File: src/rtl/alu_calc_seq_if.sv
// Front-panel / ALU bus of the calculator sequencer.
// The slave side is the sequencer; the master side drives entries and the ALU result.
interface alu_calc_seq_if #(
    parameter int CNT_W = 8
);
    logic [3:0]       digit_in;
    logic             digit_valid;
    logic [2:0]       op_in;
    logic             op_valid;
    logic             eq;
    logic             clr;
    logic [3:0]       alu_a;
    logic [3:0]       alu_b;
    logic [2:0]       alu_sel;
    logic [3:0]       alu_result;
    logic [3:0]       display;
    logic             busy;
    logic             done;
    logic [CNT_W-1:0] exec_cnt;

    modport slave (
        input  digit_in, digit_valid, op_in, op_valid, eq, clr, alu_result,
        output alu_a, alu_b, alu_sel, display, busy, done, exec_cnt
    );

    modport master (
        output digit_in, digit_valid, op_in, op_valid, eq, clr, alu_result,
        input  alu_a, alu_b, alu_sel, display, busy, done, exec_cnt
    );
endinterface

File: src/rtl/alu_calc_seq.sv
// Calculator sequencer: collects operand/opcode entries, drives the 4-bit ALU
// from registers, captures its result and supports chaining, repeat-equals and clear.
//
// state  | meaning
// S_A    | waiting for first operand digit
// S_OP   | operand A held, waiting for opcode (digits overwrite A)
// S_B    | opcode held, waiting for operand B (ops overwrite opcode)
// S_EQ   | operands ready, waiting for execute (digits/ops overwrite B/opcode)
// S_EXEC | single execute cycle, ALU result captured at its end
// S_RES  | result shown; op chains, digit restarts, eq repeats
module alu_calc_seq #(
    parameter int CNT_W = 8
) (
    input  logic               clk,
    input  logic               rst_n,
    alu_calc_seq_if.slave      bus
);

    typedef enum logic [2:0] {
        S_A    = 3'd0,
        S_OP   = 3'd1,
        S_B    = 3'd2,
        S_EQ   = 3'd3,
        S_EXEC = 3'd4,
        S_RES  = 3'd5
    } state_t;

    state_t           state_q,   state_d;
    logic [3:0]       reg_a_q,   reg_a_d;
    logic [3:0]       reg_b_q,   reg_b_d;
    logic [2:0]       reg_op_q,  reg_op_d;
    logic [3:0]       acc_q,     acc_d;
    logic [3:0]       display_q, display_d;
    logic             done_q,    done_d;
    logic [CNT_W-1:0] cnt_q,     cnt_d;

    always_ff @(posedge clk or negedge rst_n) begin
        if (!rst_n) begin
            state_q   <= S_A;
            reg_a_q   <= 4'h0;
            reg_b_q   <= 4'h0;
            reg_op_q  <= 3'b000;
            acc_q     <= 4'h0;
            display_q <= 4'h0;
            done_q    <= 1'b0;
            cnt_q     <= '0;
        end else begin
            state_q   <= state_d;
            reg_a_q   <= reg_a_d;
            reg_b_q   <= reg_b_d;
            reg_op_q  <= reg_op_d;
            acc_q     <= acc_d;
            display_q <= display_d;
            done_q    <= done_d;
            cnt_q     <= cnt_d;
        end
    end

    // Each branch tests strobes in priority order so only the highest one acts.
    always_comb begin
        state_d   = state_q;
        reg_a_d   = reg_a_q;
        reg_b_d   = reg_b_q;
        reg_op_d  = reg_op_q;
        acc_d     = acc_q;
        display_d = display_q;
        done_d    = 1'b0;
        cnt_d     = cnt_q;

        if (bus.clr) begin
            state_d   = S_A;
            reg_a_d   = 4'h0;
            reg_b_d   = 4'h0;
            reg_op_d  = 3'b000;
            acc_d     = 4'h0;
            display_d = 4'h0;
        end else begin
            case (state_q)
                S_A: begin
                    if (bus.digit_valid) begin
                        reg_a_d   = bus.digit_in;
                        display_d = bus.digit_in;
                        state_d   = S_OP;
                    end
                end
                S_OP: begin
                    if (bus.op_valid) begin
                        reg_op_d = bus.op_in;
                        state_d  = S_B;
                    end else if (bus.digit_valid) begin
                        reg_a_d   = bus.digit_in;
                        display_d = bus.digit_in;
                    end
                end
                S_B: begin
                    if (bus.op_valid) begin
                        reg_op_d = bus.op_in;
                    end else if (bus.digit_valid) begin
                        reg_b_d   = bus.digit_in;
                        display_d = bus.digit_in;
                        state_d   = S_EQ;
                    end
                end
                S_EQ: begin
                    if (bus.eq) begin
                        state_d = S_EXEC;
                    end else if (bus.op_valid) begin
                        reg_op_d = bus.op_in;
                    end else if (bus.digit_valid) begin
                        reg_b_d   = bus.digit_in;
                        display_d = bus.digit_in;
                    end
                end
                S_EXEC: begin
                    acc_d     = bus.alu_result;
                    display_d = bus.alu_result;
                    done_d    = 1'b1;
                    if (cnt_q != {CNT_W{1'b1}}) begin
                        cnt_d = cnt_q + {{(CNT_W-1){1'b0}}, 1'b1};
                    end
                    state_d = S_RES;
                end
                S_RES: begin
                    if (bus.eq) begin
                        reg_a_d = acc_q;
                        state_d = S_EXEC;
                    end else if (bus.op_valid) begin
                        reg_a_d  = acc_q;
                        reg_op_d = bus.op_in;
                        state_d  = S_B;
                    end else if (bus.digit_valid) begin
                        reg_a_d   = bus.digit_in;
                        display_d = bus.digit_in;
                        state_d   = S_OP;
                    end
                end
                default: begin
                    state_d = S_A;
                end
            endcase
        end
    end

    assign bus.alu_a    = reg_a_q;
    assign bus.alu_b    = reg_b_q;
    assign bus.alu_sel  = reg_op_q;
    assign bus.display  = display_q;
    assign bus.busy     = (state_q == S_EXEC);
    assign bus.done     = done_q;
    assign bus.exec_cnt = cnt_q;

endmodule

File: src/flat_wrapper.sv
// flat-port wrapper written by rule: the top's interface ports become plain ports
module alu_calc_seq_flat 
#(
    parameter int CNT_W = 8
)
  (clk, rst_n, bus_digit_in, bus_digit_valid, bus_op_in, bus_op_valid, bus_eq, bus_clr, bus_alu_result, bus_alu_a, bus_alu_b, bus_alu_sel, bus_display, bus_busy, bus_done, bus_exec_cnt);
  alu_calc_seq_if #(.CNT_W(CNT_W)) bus_i ();
  input  logic clk;
  input  logic rst_n;
  input wire logic [$bits(bus_i.digit_in)-1:0] bus_digit_in;
  input wire logic [$bits(bus_i.digit_valid)-1:0] bus_digit_valid;
  input wire logic [$bits(bus_i.op_in)-1:0] bus_op_in;
  input wire logic [$bits(bus_i.op_valid)-1:0] bus_op_valid;
  input wire logic [$bits(bus_i.eq)-1:0] bus_eq;
  input wire logic [$bits(bus_i.clr)-1:0] bus_clr;
  input wire logic [$bits(bus_i.alu_result)-1:0] bus_alu_result;
  output wire logic [$bits(bus_i.alu_a)-1:0] bus_alu_a;
  output wire logic [$bits(bus_i.alu_b)-1:0] bus_alu_b;
  output wire logic [$bits(bus_i.alu_sel)-1:0] bus_alu_sel;
  output wire logic [$bits(bus_i.display)-1:0] bus_display;
  output wire logic [$bits(bus_i.busy)-1:0] bus_busy;
  output wire logic [$bits(bus_i.done)-1:0] bus_done;
  output wire logic [$bits(bus_i.exec_cnt)-1:0] bus_exec_cnt;
  assign bus_i.digit_in = bus_digit_in;
  assign bus_i.digit_valid = bus_digit_valid;
  assign bus_i.op_in = bus_op_in;
  assign bus_i.op_valid = bus_op_valid;
  assign bus_i.eq = bus_eq;
  assign bus_i.clr = bus_clr;
  assign bus_i.alu_result = bus_alu_result;
  assign bus_alu_a = bus_i.alu_a;
  assign bus_alu_b = bus_i.alu_b;
  assign bus_alu_sel = bus_i.alu_sel;
  assign bus_display = bus_i.display;
  assign bus_busy = bus_i.busy;
  assign bus_done = bus_i.done;
  assign bus_exec_cnt = bus_i.exec_cnt;
  alu_calc_seq #(.CNT_W(CNT_W)) u_core (.clk(clk), .rst_n(rst_n), .bus(bus_i));
endmodule
File: config.mk
export PLATFORM = ihp-sg13g2
export DESIGN_NAME = alu_calc_seq_flat
export DESIGN_NICKNAME = d
export VERILOG_FILES = /design/src/rtl/alu_calc_seq_if.sv /design/src/rtl/alu_calc_seq.sv /design/src/flat_wrapper.sv
export SDC_FILE = /design/constraint.sdc
export NUM_CORES = 1
export LEC_CHECK = 0
export ABC_CLOCK_PERIOD_IN_PS = 1100
export BUFFER_PORTS_ARGS = -buffer_cell sg13g2_buf_2
export CORE_MARGIN = 25
export CORE_UTILIZATION = 35
export CTS_BUF_LIST = sg13g2_buf_2 sg13g2_buf_4 sg13g2_buf_8
export DETAILED_ROUTE_END_ITERATION = 8
export PLACE_DENSITY = 0.55
export SLEW_MARGIN = 5
export SYNTH_ARGS = -nofsm -noshare
export SYNTH_HDL_FRONTEND = slang
export SYNTH_SLANG_ARGS = --single-unit
File: constraint.sdc
create_clock -name clk -period 1.1 [get_ports clk]
set_clock_uncertainty 0.05 [all_clocks]
set_input_delay 0.165 -clock clk [delete_from_list [all_inputs] [get_ports clk]]
set_output_delay 0.165 -clock clk [all_outputs]
set_load 0.01 [all_outputs]
Word-level counts from Yosys, hierarchy flattened
Index checks and enable logic that the tools add are counted.
Storage, ports and cells
  bits in registers: 31
  latch bits: 0
  RAM bits: 0
  memory bits (read-only): 0
  input port bits: 17
  output and inout port bits: 25
  memories kept: 0
Cells by class
  add/subtract/negate cells: 1
  multipliers: 0
  div/mod/pow operators: 0
  magnitude comparators: 0
  eq/ne operators: 13
  shifts and indexed selects: 0
  multiplexer cells: 33
  bitwise operators: 1
  reduce and logical (&&, ||, !) cells: 14
Operators by type and width (number)
  4-bit two-way mux: 15
  3-bit two-way mux: 11
  3-bit != test, second input constant: 6
  3-bit case mux with 6 select lines: 1
  4-bit case mux with 4 select lines: 1
  4-bit case mux with 3 select lines: 1
  8-bit by 1-bit adder with 8-bit output, second input constant: 1
  8-bit != test, second input constant: 1
  4-bit case mux with 2 select lines: 1
  2-bit AND reduction: 4
  3-bit by 2-bit == test with 1-bit output, second input constant: 2
  3-bit == test, second input constant: 2
  3-bit case mux with 2 select lines: 1
  3-bit nonzero test: 2
  5-bit nonzero test: 1
  4-bit AND reduction: 1
  4-bit nonzero test: 1
  2-bit OR reduction: 2
  3-bit by 1-bit == test with 1-bit output, second input constant: 1
  3-bit zero test: 1
  3-bit by 2-bit != test with 1-bit output, second input constant: 1
  3-bit AND reduction: 1
  1-bit two-way mux: 2
  2-bit nonzero test: 1
  1-bit NOT: 1

Depth between registers and ports, before layout
Gate-level depths: netlist of the first run.
  word-level depth: 5
  depth in mapped cells: 5

Least setup slack after synthesis of the first run
OpenSTA, ideal clock, no wires.
  path kind: flip-flop to flip-flop
  from: reg u_core.state_q[2]
  to: reg u_core.cnt_q[3] (netlist: u_core.bus.exec_cnt[3])
  arrival: 866 ps
  setup slack: 62 ps
  stages on the path, launching flop included: 5
  clock period less this slack: 1038 ps
  cells stage by stage: dfrbpq_1 -> nand2b_2 -> nor4_2 -> and3_1 -> mux2_1
Between the ends
  word-level cells in the longest chain between the ends: 2
Ends and longest elaborated chain
  start, declared: line alu_calc_seq.sv:28  | state_t state_q, state_d;
  start signal, assigned: line alu_calc_seq.sv:48  | state_q <= state_d;
  3-bit == test: line alu_calc_seq.sv:78  | case (state_q)
  3-bit AND reduction (no line)
  end signal, assigned: line alu_calc_seq.sv:55  | cnt_q <= cnt_d;
  end, declared: line alu_calc_seq.sv:35  | logic [CNT_W-1:0] cnt_q, cnt_d;
No other way between the ends.
A chain may end at the register's enable or synchronous reset.

Final worst setup path of the first run
  from: reg u_core.state_q[2]
  to: reg u_core.display_q[2] (netlist: u_core.bus.display[2])
Between the ends
  word-level cells in the longest chain between the ends: 4
Ends and longest elaborated chain
  3-bit by 1-bit == test with 1-bit output (tied with other cells): line alu_calc_seq.sv:78
  2-bit OR reduction (no line)
  4-bit case mux with 4 select lines (tied with other cells): line alu_calc_seq.sv:78
  4-bit two-way mux or 2-bit AND reduction (tied branches)
  end signal, assigned: line alu_calc_seq.sv:53  | display_q <= display_d;
  end, declared: line alu_calc_seq.sv:33  | logic [3:0] display_q, display_d;
Parallel ways exist; a longest one is shown, timed or not.

==> PnR_summary.wiki, run 1 <==
{| class="wikitable"
! Metric !! Value
|-
| Endpoint class of the critical path || flop
|-
| Maximum number of pins on one net before global-route repair || 9
|-
| Post-synthesis to final-layout area growth || 23.4%
|-
| Critical Path Sink || u_core.bus.display[2]
|-
| Reg2reg end || u_core.bus.display[2]
|-
| Crit Reg-Reg Startpoint || u_core.state_q[2]
|-
| Worst Hold Class || in -> reg
|-
| Minimum clock period || 1.04 ns
|-
| Cell Area, Synth || ~3200 µm²
|-
| Number of placement rows || 24
|-
| Clock power frac || 0.188
|-
| Max-cap viol count || 0
|-
| Number of pins with negative max-slew slack in the final report || 0
|-
| Number of vias in the routed layout || around 1,600
|-
| Area after detailed placement || ~3700 µm²
|-
| Switching share of total power || 0.223
|-
| Number of antenna violations at the first check in global routing || 0
|-
| Max-fanout violation count || 0
|-
| Final antenna-violating net count || 0
|-
| Final worst setup slack || about 0.063 ns
|-
| CP max-delay cell || dfrbpq_2
|-
| Yosys synthesis warning count || 1
|-
| Antenna cell count || 0
|-
| Total congestion overflow after global routing || 0
|-
| Final nets || about 290
|-
| Reported net switching power || ~0.00067 W
|-
| Peak supply drop || roughly 5700 µV
|-
| DRT Wirelength || 6710 µm
|-
| Routability cong. || roughly 0.52
|-
| Critical path required time || 1.15 ns
|-
| Cell depth of the worst flop-to-flop path || 6
|-
| Cell breakdown of the critical path || buf_2, a21oi_1, o21ai_1, nand3_1, buf_2, mux2_1
|-
| Power density of the placed cells || roughly 770 nW/µm²
|-
| Sort of element at the start of the critical path || flop
|-
| Cell count after placement || approximately 260
|-
| Clock network latency to the later pin of the worst-skew pair || about 0.23 ns
|-
| CTS Root Cell || buf_4
|-
| Average detailed-routed wire length per instance || 24.9 µm
|-
| Total routing resource utilization after global routing || 0.0433
|-
| Starting utilization of the core area || 0.371
|-
| Worst Setup Path Type || reg -> reg
|-
| Minimum setup slack after placement || 0.0458 ns
|-
| Portion of total power attributed to combinational logic || 0.223
|-
| Final Instance Area || between 3000 and 4000 µm²
|-
| Residual DRC count || 0
|-
| Result of the run || complete, no violations
|-
| Leakage || 309 nW
|-
| Maximum level of the CTS H-tree || 3
|-
| Final number of hold-violating endpoints || 0
|-
| Cell internal power dissipation || approximately 0.0024 W
|-
| Critical path origin || u_core.state_q[2]
|-
| Maximum clock frequency || between 0.9 and 1 GHz
|-
| Largest fanout of any net on the critical path || 7
|-
| Number of distinct library cell variants in the gate-level netlist after synthesis || 31
|-
| Cell Count, Final, Fillers Out || approximately 270
|-
| Maximum number of buffers from clock root to sink || 2
|-
| HPWL reported at the end of detailed placement || 5270 µm
|-
| Vias in the first global route || 1,565
|-
| Flops & latches, synth || 31
|-
| First-pass GRT wire length || 10,100 µm
|-
| Average cell area after synthesis || ~17 µm²
|-
| Worst-Margin Slew || ~0.24 ns
|-
| Sinks on Clock Net || 31
|-
| Total clock buffers created by CTS || 9
|-
| DIE AREA || roughly 21,000 µm²
|-
| Routed via count divided by cell count || 5.77
|-
| Period Utilization, post-route || 0.942
|-
| Worst slew margin relative to its limit || 0.906
|-
| Sequential share of the synthesized area || 0.477
|-
| Number of well taps || 0
|-
| Die Y-Extent || approximately 150 µm
|-
| Total design power || approximately 0.0030 W
|-
| Initial DRC Count || 93
|-
| Number of iterations in the first detailed-routing pass || 4
|-
| Cell count after synthesis || roughly 190
|-
| Total core area || between 8000 and 9000 µm²
|-
| IO Port Bufs || ~40
|-
| Setup slack of the most critical reg-to-reg path || ~0.063 ns
|-
| Accumulated negative setup slack || 0 ns
|-
| Arr. time, crit path || approximately 1.1 ns
|-
| Number of setup violations in the final report || 0
|-
| Clock slew at reported path FFs || 0.04 ns
|-
| Die Span X || around 150 µm
|-
| Worst path max stage delay || between 0.2 and 0.25 ns
|-
| Cell repeated most along the worst path || buf_2
|-
| Fraction of layout instances using a drive strength above 1 || 0.271
|-
| Number of buffers added to fix hold violations after cts || 0
|-
| Synthesized Nets || about 200
|-
| I/O pin count || 42
|-
| TritonCTS clock tree || built
|-
| Sequential share of power || 0.590
|}
[flip-flops by register name, summed over array words and instances, names as in the netlist]
name                 flops
u_core.acc_q             4
u_core.bus.alu_a         4
u_core.bus.alu_b         4
u_core.bus.alu_sel       3
u_core.bus.display       4
u_core.bus.done          1
u_core.bus.exec_cnt      8
u_core.state_q           3
[Yosys cell counts, drive strengths merged]
library cell | number | share of area
nand3 | 15 | 0.043
mux2 | 16 | 0.092
dfrbpq | 31 | 0.48
a21o | 3 | 0.012
xnor2 | 1 | 0.0046
nor2b | 17 | 0.050
nand2 | 11 | 0.026
nand3b | 6 | 0.024
or2 | 4 | 0.012
a221oi | 1 | 0.0046
nand4 | 4 | 0.014
a21oi | 23 | 0.067
and2 | 2 | 0.0057
nor2 | 6 | 0.014
nor4 | 4 | 0.021
nor3 | 3 | 0.0086
and3 | 1 | 0.0040
buf | 8 | 0.043
inv | 9 | 0.019
o21ai | 15 | 0.043
nand2b | 5 | 0.016
[critical path, delay by kind of cell, from the launching register on]
family	cells	cell delay (ns)
compound gates	2	0.18
buf+inv	2	0.24
flops	1	0.21
mux	1	0.13
simple gates	1	0.10
[cell usage in the layout, fill, tap and decap left out, types with 4 or more instances in the layout]
cell	Yosys	layout
nand4_1	4	4
buf_1	2	31
nor2b_1	16	15
o21ai_1	15	15
buf_2	0	47
nand2_1	10	10
a21oi_1	22	22
inv_1	8	9
nor2_1	6	6
mux2_1	15	15
nand3_1	15	15
nand2b_1	4	4
buf_4	2	10
nand3b_1	6	6
dfrbpq_1	31	28
[worst min-delay path by stage]
| stage | startpoint | endpoint | slack, ns | depth (start not counted) |
|---|---|---|---|---|
| floorplan | rst_n | u_core.acc_q[0] | 0.21 | 0 |
| global placement | u_core.bus.alu_a[1] | u_core.bus.alu_a[1] | 0.25 | 2 |
| detailed placement | u_core.bus.alu_a[3] | u_core.bus.alu_a[3] | 0.25 | 2 |
| CTS | bus_op_in[0] | u_core.bus.alu_sel[0] | 0.05 | 3 |
| global route | bus_op_in[1] | u_core.bus.alu_sel[1] | 0.04 | 3 |
| finish | bus_op_in[0] | u_core.bus.alu_sel[0] | 0.06 | 3 |
[cell families (layout without fill, tap and decap cells)]
kind of cell	after synthesis	count (layout)	synth area share
AND/OR/NAND/NOR	78	78	0.237
AO/OA/AOI/OAI	42	42	0.127
flip-flops	31	31	0.477
buffers and inverters	17	101	0.0627
multiplexers	16	16	0.0918
XOR/XNOR	1	1	0.00456
[final cells by class]
type / count / area [µm²]
timing repair buffer: 82 / 737
multi-input combinational: 137 / 1470
clock inverter: 1 / 5.44
fill: 533 / 4650
clock buffer: 9 / 131
inverter: 9 / 61.7
sequential: 31 / 1520
[through the flow]
stage,hold slack [ns],utilization
3_5_place_dp,0.249,0.431
2_1_floorplan,0.212,-
6_report,0.0593,0.457
4_1_cts,0.0531,0.451
3_3_place_gp,0.247,0.431
5_1_grt,0.0434,0.457
[power by group through the flow]
stage                     logic (W)  clock network (W)  registers, W
after detailed placement   0.000640                  0       0.00180
final                      0.000674           0.000568       0.00179
after floorplan            0.000389                  0       0.00182
after global routing       0.000743           0.000634       0.00180
after global placement     0.000641                  0       0.00180
after CTS                  0.000670           0.000585       0.00178
[metal layers]
metal,vias to the layer above,wire [µm],global-route usage
Metal2,683,3280,0.0991
Metal4,0,160,0
Metal1,850,-,-
Metal5,-,0,0
Metal3,20,3270,0.0764
[timing repair]
item / CTS / global route
setup buffers: 2 / 2
gates resized for setup: 4 / 5
endpoints found under the setup margin: 1 / 18
pin swaps: 0 / 3
endpoints found under the hold margin: 0 / 0
(Power assumes the default switching activity.)
==> run 2: changes to the inputs <==
--- a/config.mk
+++ b/config.mk
@@ -12,6 +12,7 @@
 export CTS_BUF_LIST = sg13g2_buf_2 sg13g2_buf_4 sg13g2_buf_8
 export DETAILED_ROUTE_END_ITERATION = 8
 export PLACE_DENSITY = 0.55
+export RECOVER_POWER = 100
 export SLEW_MARGIN = 5
 export SYNTH_ARGS = -nofsm -noshare
 export SYNTH_HDL_FRONTEND = slang
==> constraint.sdc (replaced) <==
create_clock -name clk -period 1.1 [get_ports clk]
set_clock_uncertainty 0.05 [all_clocks]
set_input_delay 0.165 -clock clk [delete_from_list [all_inputs] [get_ports clk]]
set_output_delay 0.165 -clock clk [all_outputs]
set_load 0.005 [all_outputs]
==> run 2 against run 1 <==
  * First-iteration DRC count is 1.1% lower
  * Clock power barely moved
  * Final cell count unchanged
  * Register-to-register slack barely moved
  * Via count down 0.84%
  * Fmax increased by 1.1%
  * Combinational power shrank 5.5%
  * Critical path depth decreased by 1
  * Worst setup slack better by 0.011 ns
  * Die area is the same
  * Flip-flop and latch count stayed put
  * Critical path type unchanged
  * Largest cell class unchanged
==> PnR_summary.wiki, run 2 (same netlist as run 1, synthesis figures left out) <==
{| class="wikitable"
! Metric !! Value
|-
| Cell repeated most along the worst path || buf_2
|-
| Total core area || about 8600 µm²
|-
| Reg area || 1520 µm²
|-
| Maximum number of buffers from clock root to sink || 2
|-
| Max FFs per register || 8
|-
| Largest fanout of any net on the critical path || 8
|-
| HPWL reported at the end of detailed placement || approximately 5300 µm
|-
| Final Instance Area || around 3900 µm²
|-
| Most frequent standard cell in the layout excluding fill and tap cells || buf_1
|-
| Final worst setup slack || around 0.074 ns
|-
| Final antenna-violating net count || 0
|-
| Total clock buffers created by CTS || 9
|-
| Initial DRC Count || 92
|-
| Number of well taps || 0
|-
| Number of setup violations in the final report || 0
|-
| I/O pin count || 42
|-
| DIE AREA || roughly 21,000 µm²
|-
| Number of vias in the routed layout || ~1,500
|-
| Sinks on Clock Net || 31
|-
| Die Span X || ~150 µm
|-
| Period Utilization, post-route || 0.932
|-
| Maximum number of pins on one net before global-route repair || 9
|-
| Routability cong. || around 0.52
|-
| CP delay by family, top || buffers and inverters
|-
| TritonCTS clock tree || built
|-
| Worst Setup Path Type || reg -> reg
|-
| FILL cells || 535
|-
| Max-cap viol count || 0
|-
| Routed via count divided by cell count || roughly 5.7
|-
| First-pass GRT wire length || just over 10,000 µm
|-
| Number of cells on the critical path || 5
|-
| Critical path required time || 1.14 ns
|-
| Multi-input combinational cell area || between 1000 and 1500 µm²
|-
| Number of antenna violations at the first check in global routing || 0
|-
| Clock network latency to the later pin of the worst-skew pair || 0.23 ns
|-
| Maximum clock frequency || approximately 0.98 GHz
|-
| Residual DRC count || 0
|-
| Number of iterations in the first detailed-routing pass || 4
|-
| Area after detailed placement || roughly 3700 µm²
|-
| Result of the run || complete, no violations
|-
| Cell depth of the worst flop-to-flop path || 5
|-
| Fraction of layout instances using a drive strength above 1 || 0.216
|-
| Arr. time, crit path || between 1 and 1.5 ns
|-
| Starting utilization of the core area || 0.371
|-
| Worst slew margin relative to its limit || 0.905
|-
| Average detailed-routed wire length per instance || roughly 25 µm
|-
| Number of pins with negative max-slew slack in the final report || 0
|-
| Total routing resource utilization after global routing || 0.0433
|-
| Worst path max stage delay || around 0.21 ns
|-
| Post-synthesis to final-layout area growth || 21.9%
|-
| Metal3 WL || between 3000 and 4000 µm
|-
| Cell Count, Final, Fillers Out || ~270
|-
| CP max-delay cell || dfrbpq_1
|-
| DRT Wirelength || between 6000 and 7000 µm
|-
| Final number of hold-violating endpoints || 0
|-
| Antenna cell count || 0
|-
| CTS Root Cell || buf_4
|-
| Worst-Margin Slew || 0.239 ns
|-
| Minimum setup slack after placement || about 0.046 ns
|-
| Leakage || approximately 310 nW
|-
| Vias in the first global route || about 1,600
|-
| Minimum clock period || 1.03 ns
|-
| Peak supply drop || around 6000 µV
|-
| Sort of element at the start of the critical path || flop
|-
| Max-fanout violation count || 0
|-
| Die Y-Extent || around 150 µm
|-
| Crit path buffers/inverters || 2
|-
| Total congestion overflow after global routing || 0
|-
| Worst Hold Class || in -> reg
|-
| Power density of the placed cells || approximately 770 nW/µm²
|-
| Endpoint class of the critical path || flop
|-
| Cell count after placement || 255
|-
| Final nets || 287
|-
| Maximum level of the CTS H-tree || 3
|-
| IO Port Bufs || 41
|-
| Number of placement rows || 24
|-
| Clock slew at reported path FFs || roughly 0.040 ns
|-
| Metal2 Routed Length || ~3300 µm
|-
| Metal4 wire len || ~85 µm
|-
| Cell breakdown of the critical path || buf_2, nand4_1, buf_2, mux2_1, o21ai_1
|-
| Hold depth || 3
|-
| Commonest cells after routing, fill and taps aside || 45 x buf_1, 35 x buf_2, 29 x dfrbpq_1
|}
run 2: cell types whose count changed in the layout (fill, tap and decap cells not counted):
cell / previous run / this run
buf_4: 10 / 9
dfrbpq_2: 3 / 2
buf_1: 31 / 45
buf_8: 3 / 2
buf_2: 47 / 35
dfrbpq_1: 28 / 29
run 2: what timing repair did:
| item | 4_1_cts | 5_1_grt |
|---|---|---|
| setup buffers | 3 | 1 |
| endpoints found under the setup margin | 1 | 18 |
| pin swaps | 0 | 3 |
| gates resized for setup | 4 | 4 |
| hold buffers | 0 | 0 |
run 2: per-layer routing:
layer / GRT usage / up-vias / part of all wire
Metal5: 0 / - / 0
Metal4: 0 / 0 / 0.013
Metal3: 0.0764 / 16 / 0.49
Metal2: 0.0991 / 678 / 0.50
Metal1: - / 846 / -
run 2: tightest hold or removal path, cell delays in order:
cell	delay, ns
buf_2	0.06
nand3_1	0.03
a21oi_1	0.05
run 2: area by class of cell:
class | count | share of cell area
clock buffers | 9 | 0.0337
clock inverters | 1 | 0.00140
inverters | 9 | 0.0159
multi-input cells | 137 | 0.378
flip-flops and latches | 31 | 0.393
repair buffers | 82 | 0.178
run 2: worst paths after layout:
kind | from | to | slack [ns]
worst min register to register | u_core.acc_q[1] | u_core.acc_q[1] | 0.25
max in group asynchronous | rst_n | u_core.bus.exec_cnt[1] | 0.48
worst min-delay path | bus_op_in[0] | u_core.bus.alu_sel[0] | 0.06
min in group asynchronous | rst_n | u_core.bus.alu_b[0] | 0.21
worst max-delay path | u_core.state_q[0] | u_core.bus.alu_a[0] | 0.07
worst max register to register | u_core.state_q[0] | u_core.bus.alu_a[0] | 0.07
run 2: through the flow:
| stage | power, W | TNS, ns | hold slack, ns | util |
|---|---|---|---|---|
| after global placement | 0.00242 | 0 | 0.247 | 0.431 |
| final | 0.00298 | 0 | 0.0607 | 0.452 |
| after global routing | 0.00314 | -0.0187 | 0.0434 | 0.452 |
| after CTS | 0.00301 | 0 | 0.0531 | 0.451 |
| after floorplan | 0.00219 | 0 | 0.212 | - |
| after detailed placement | 0.00242 | 0 | 0.249 | 0.431 |
run 2: where the power goes:
group | switching [W] | total, W | internal, W
sequential | 0.0000626 | 0.00178 | 0.00172
clock | 0.000264 | 0.000566 | 0.000301
combinational | 0.000322 | 0.000637 | 0.000315
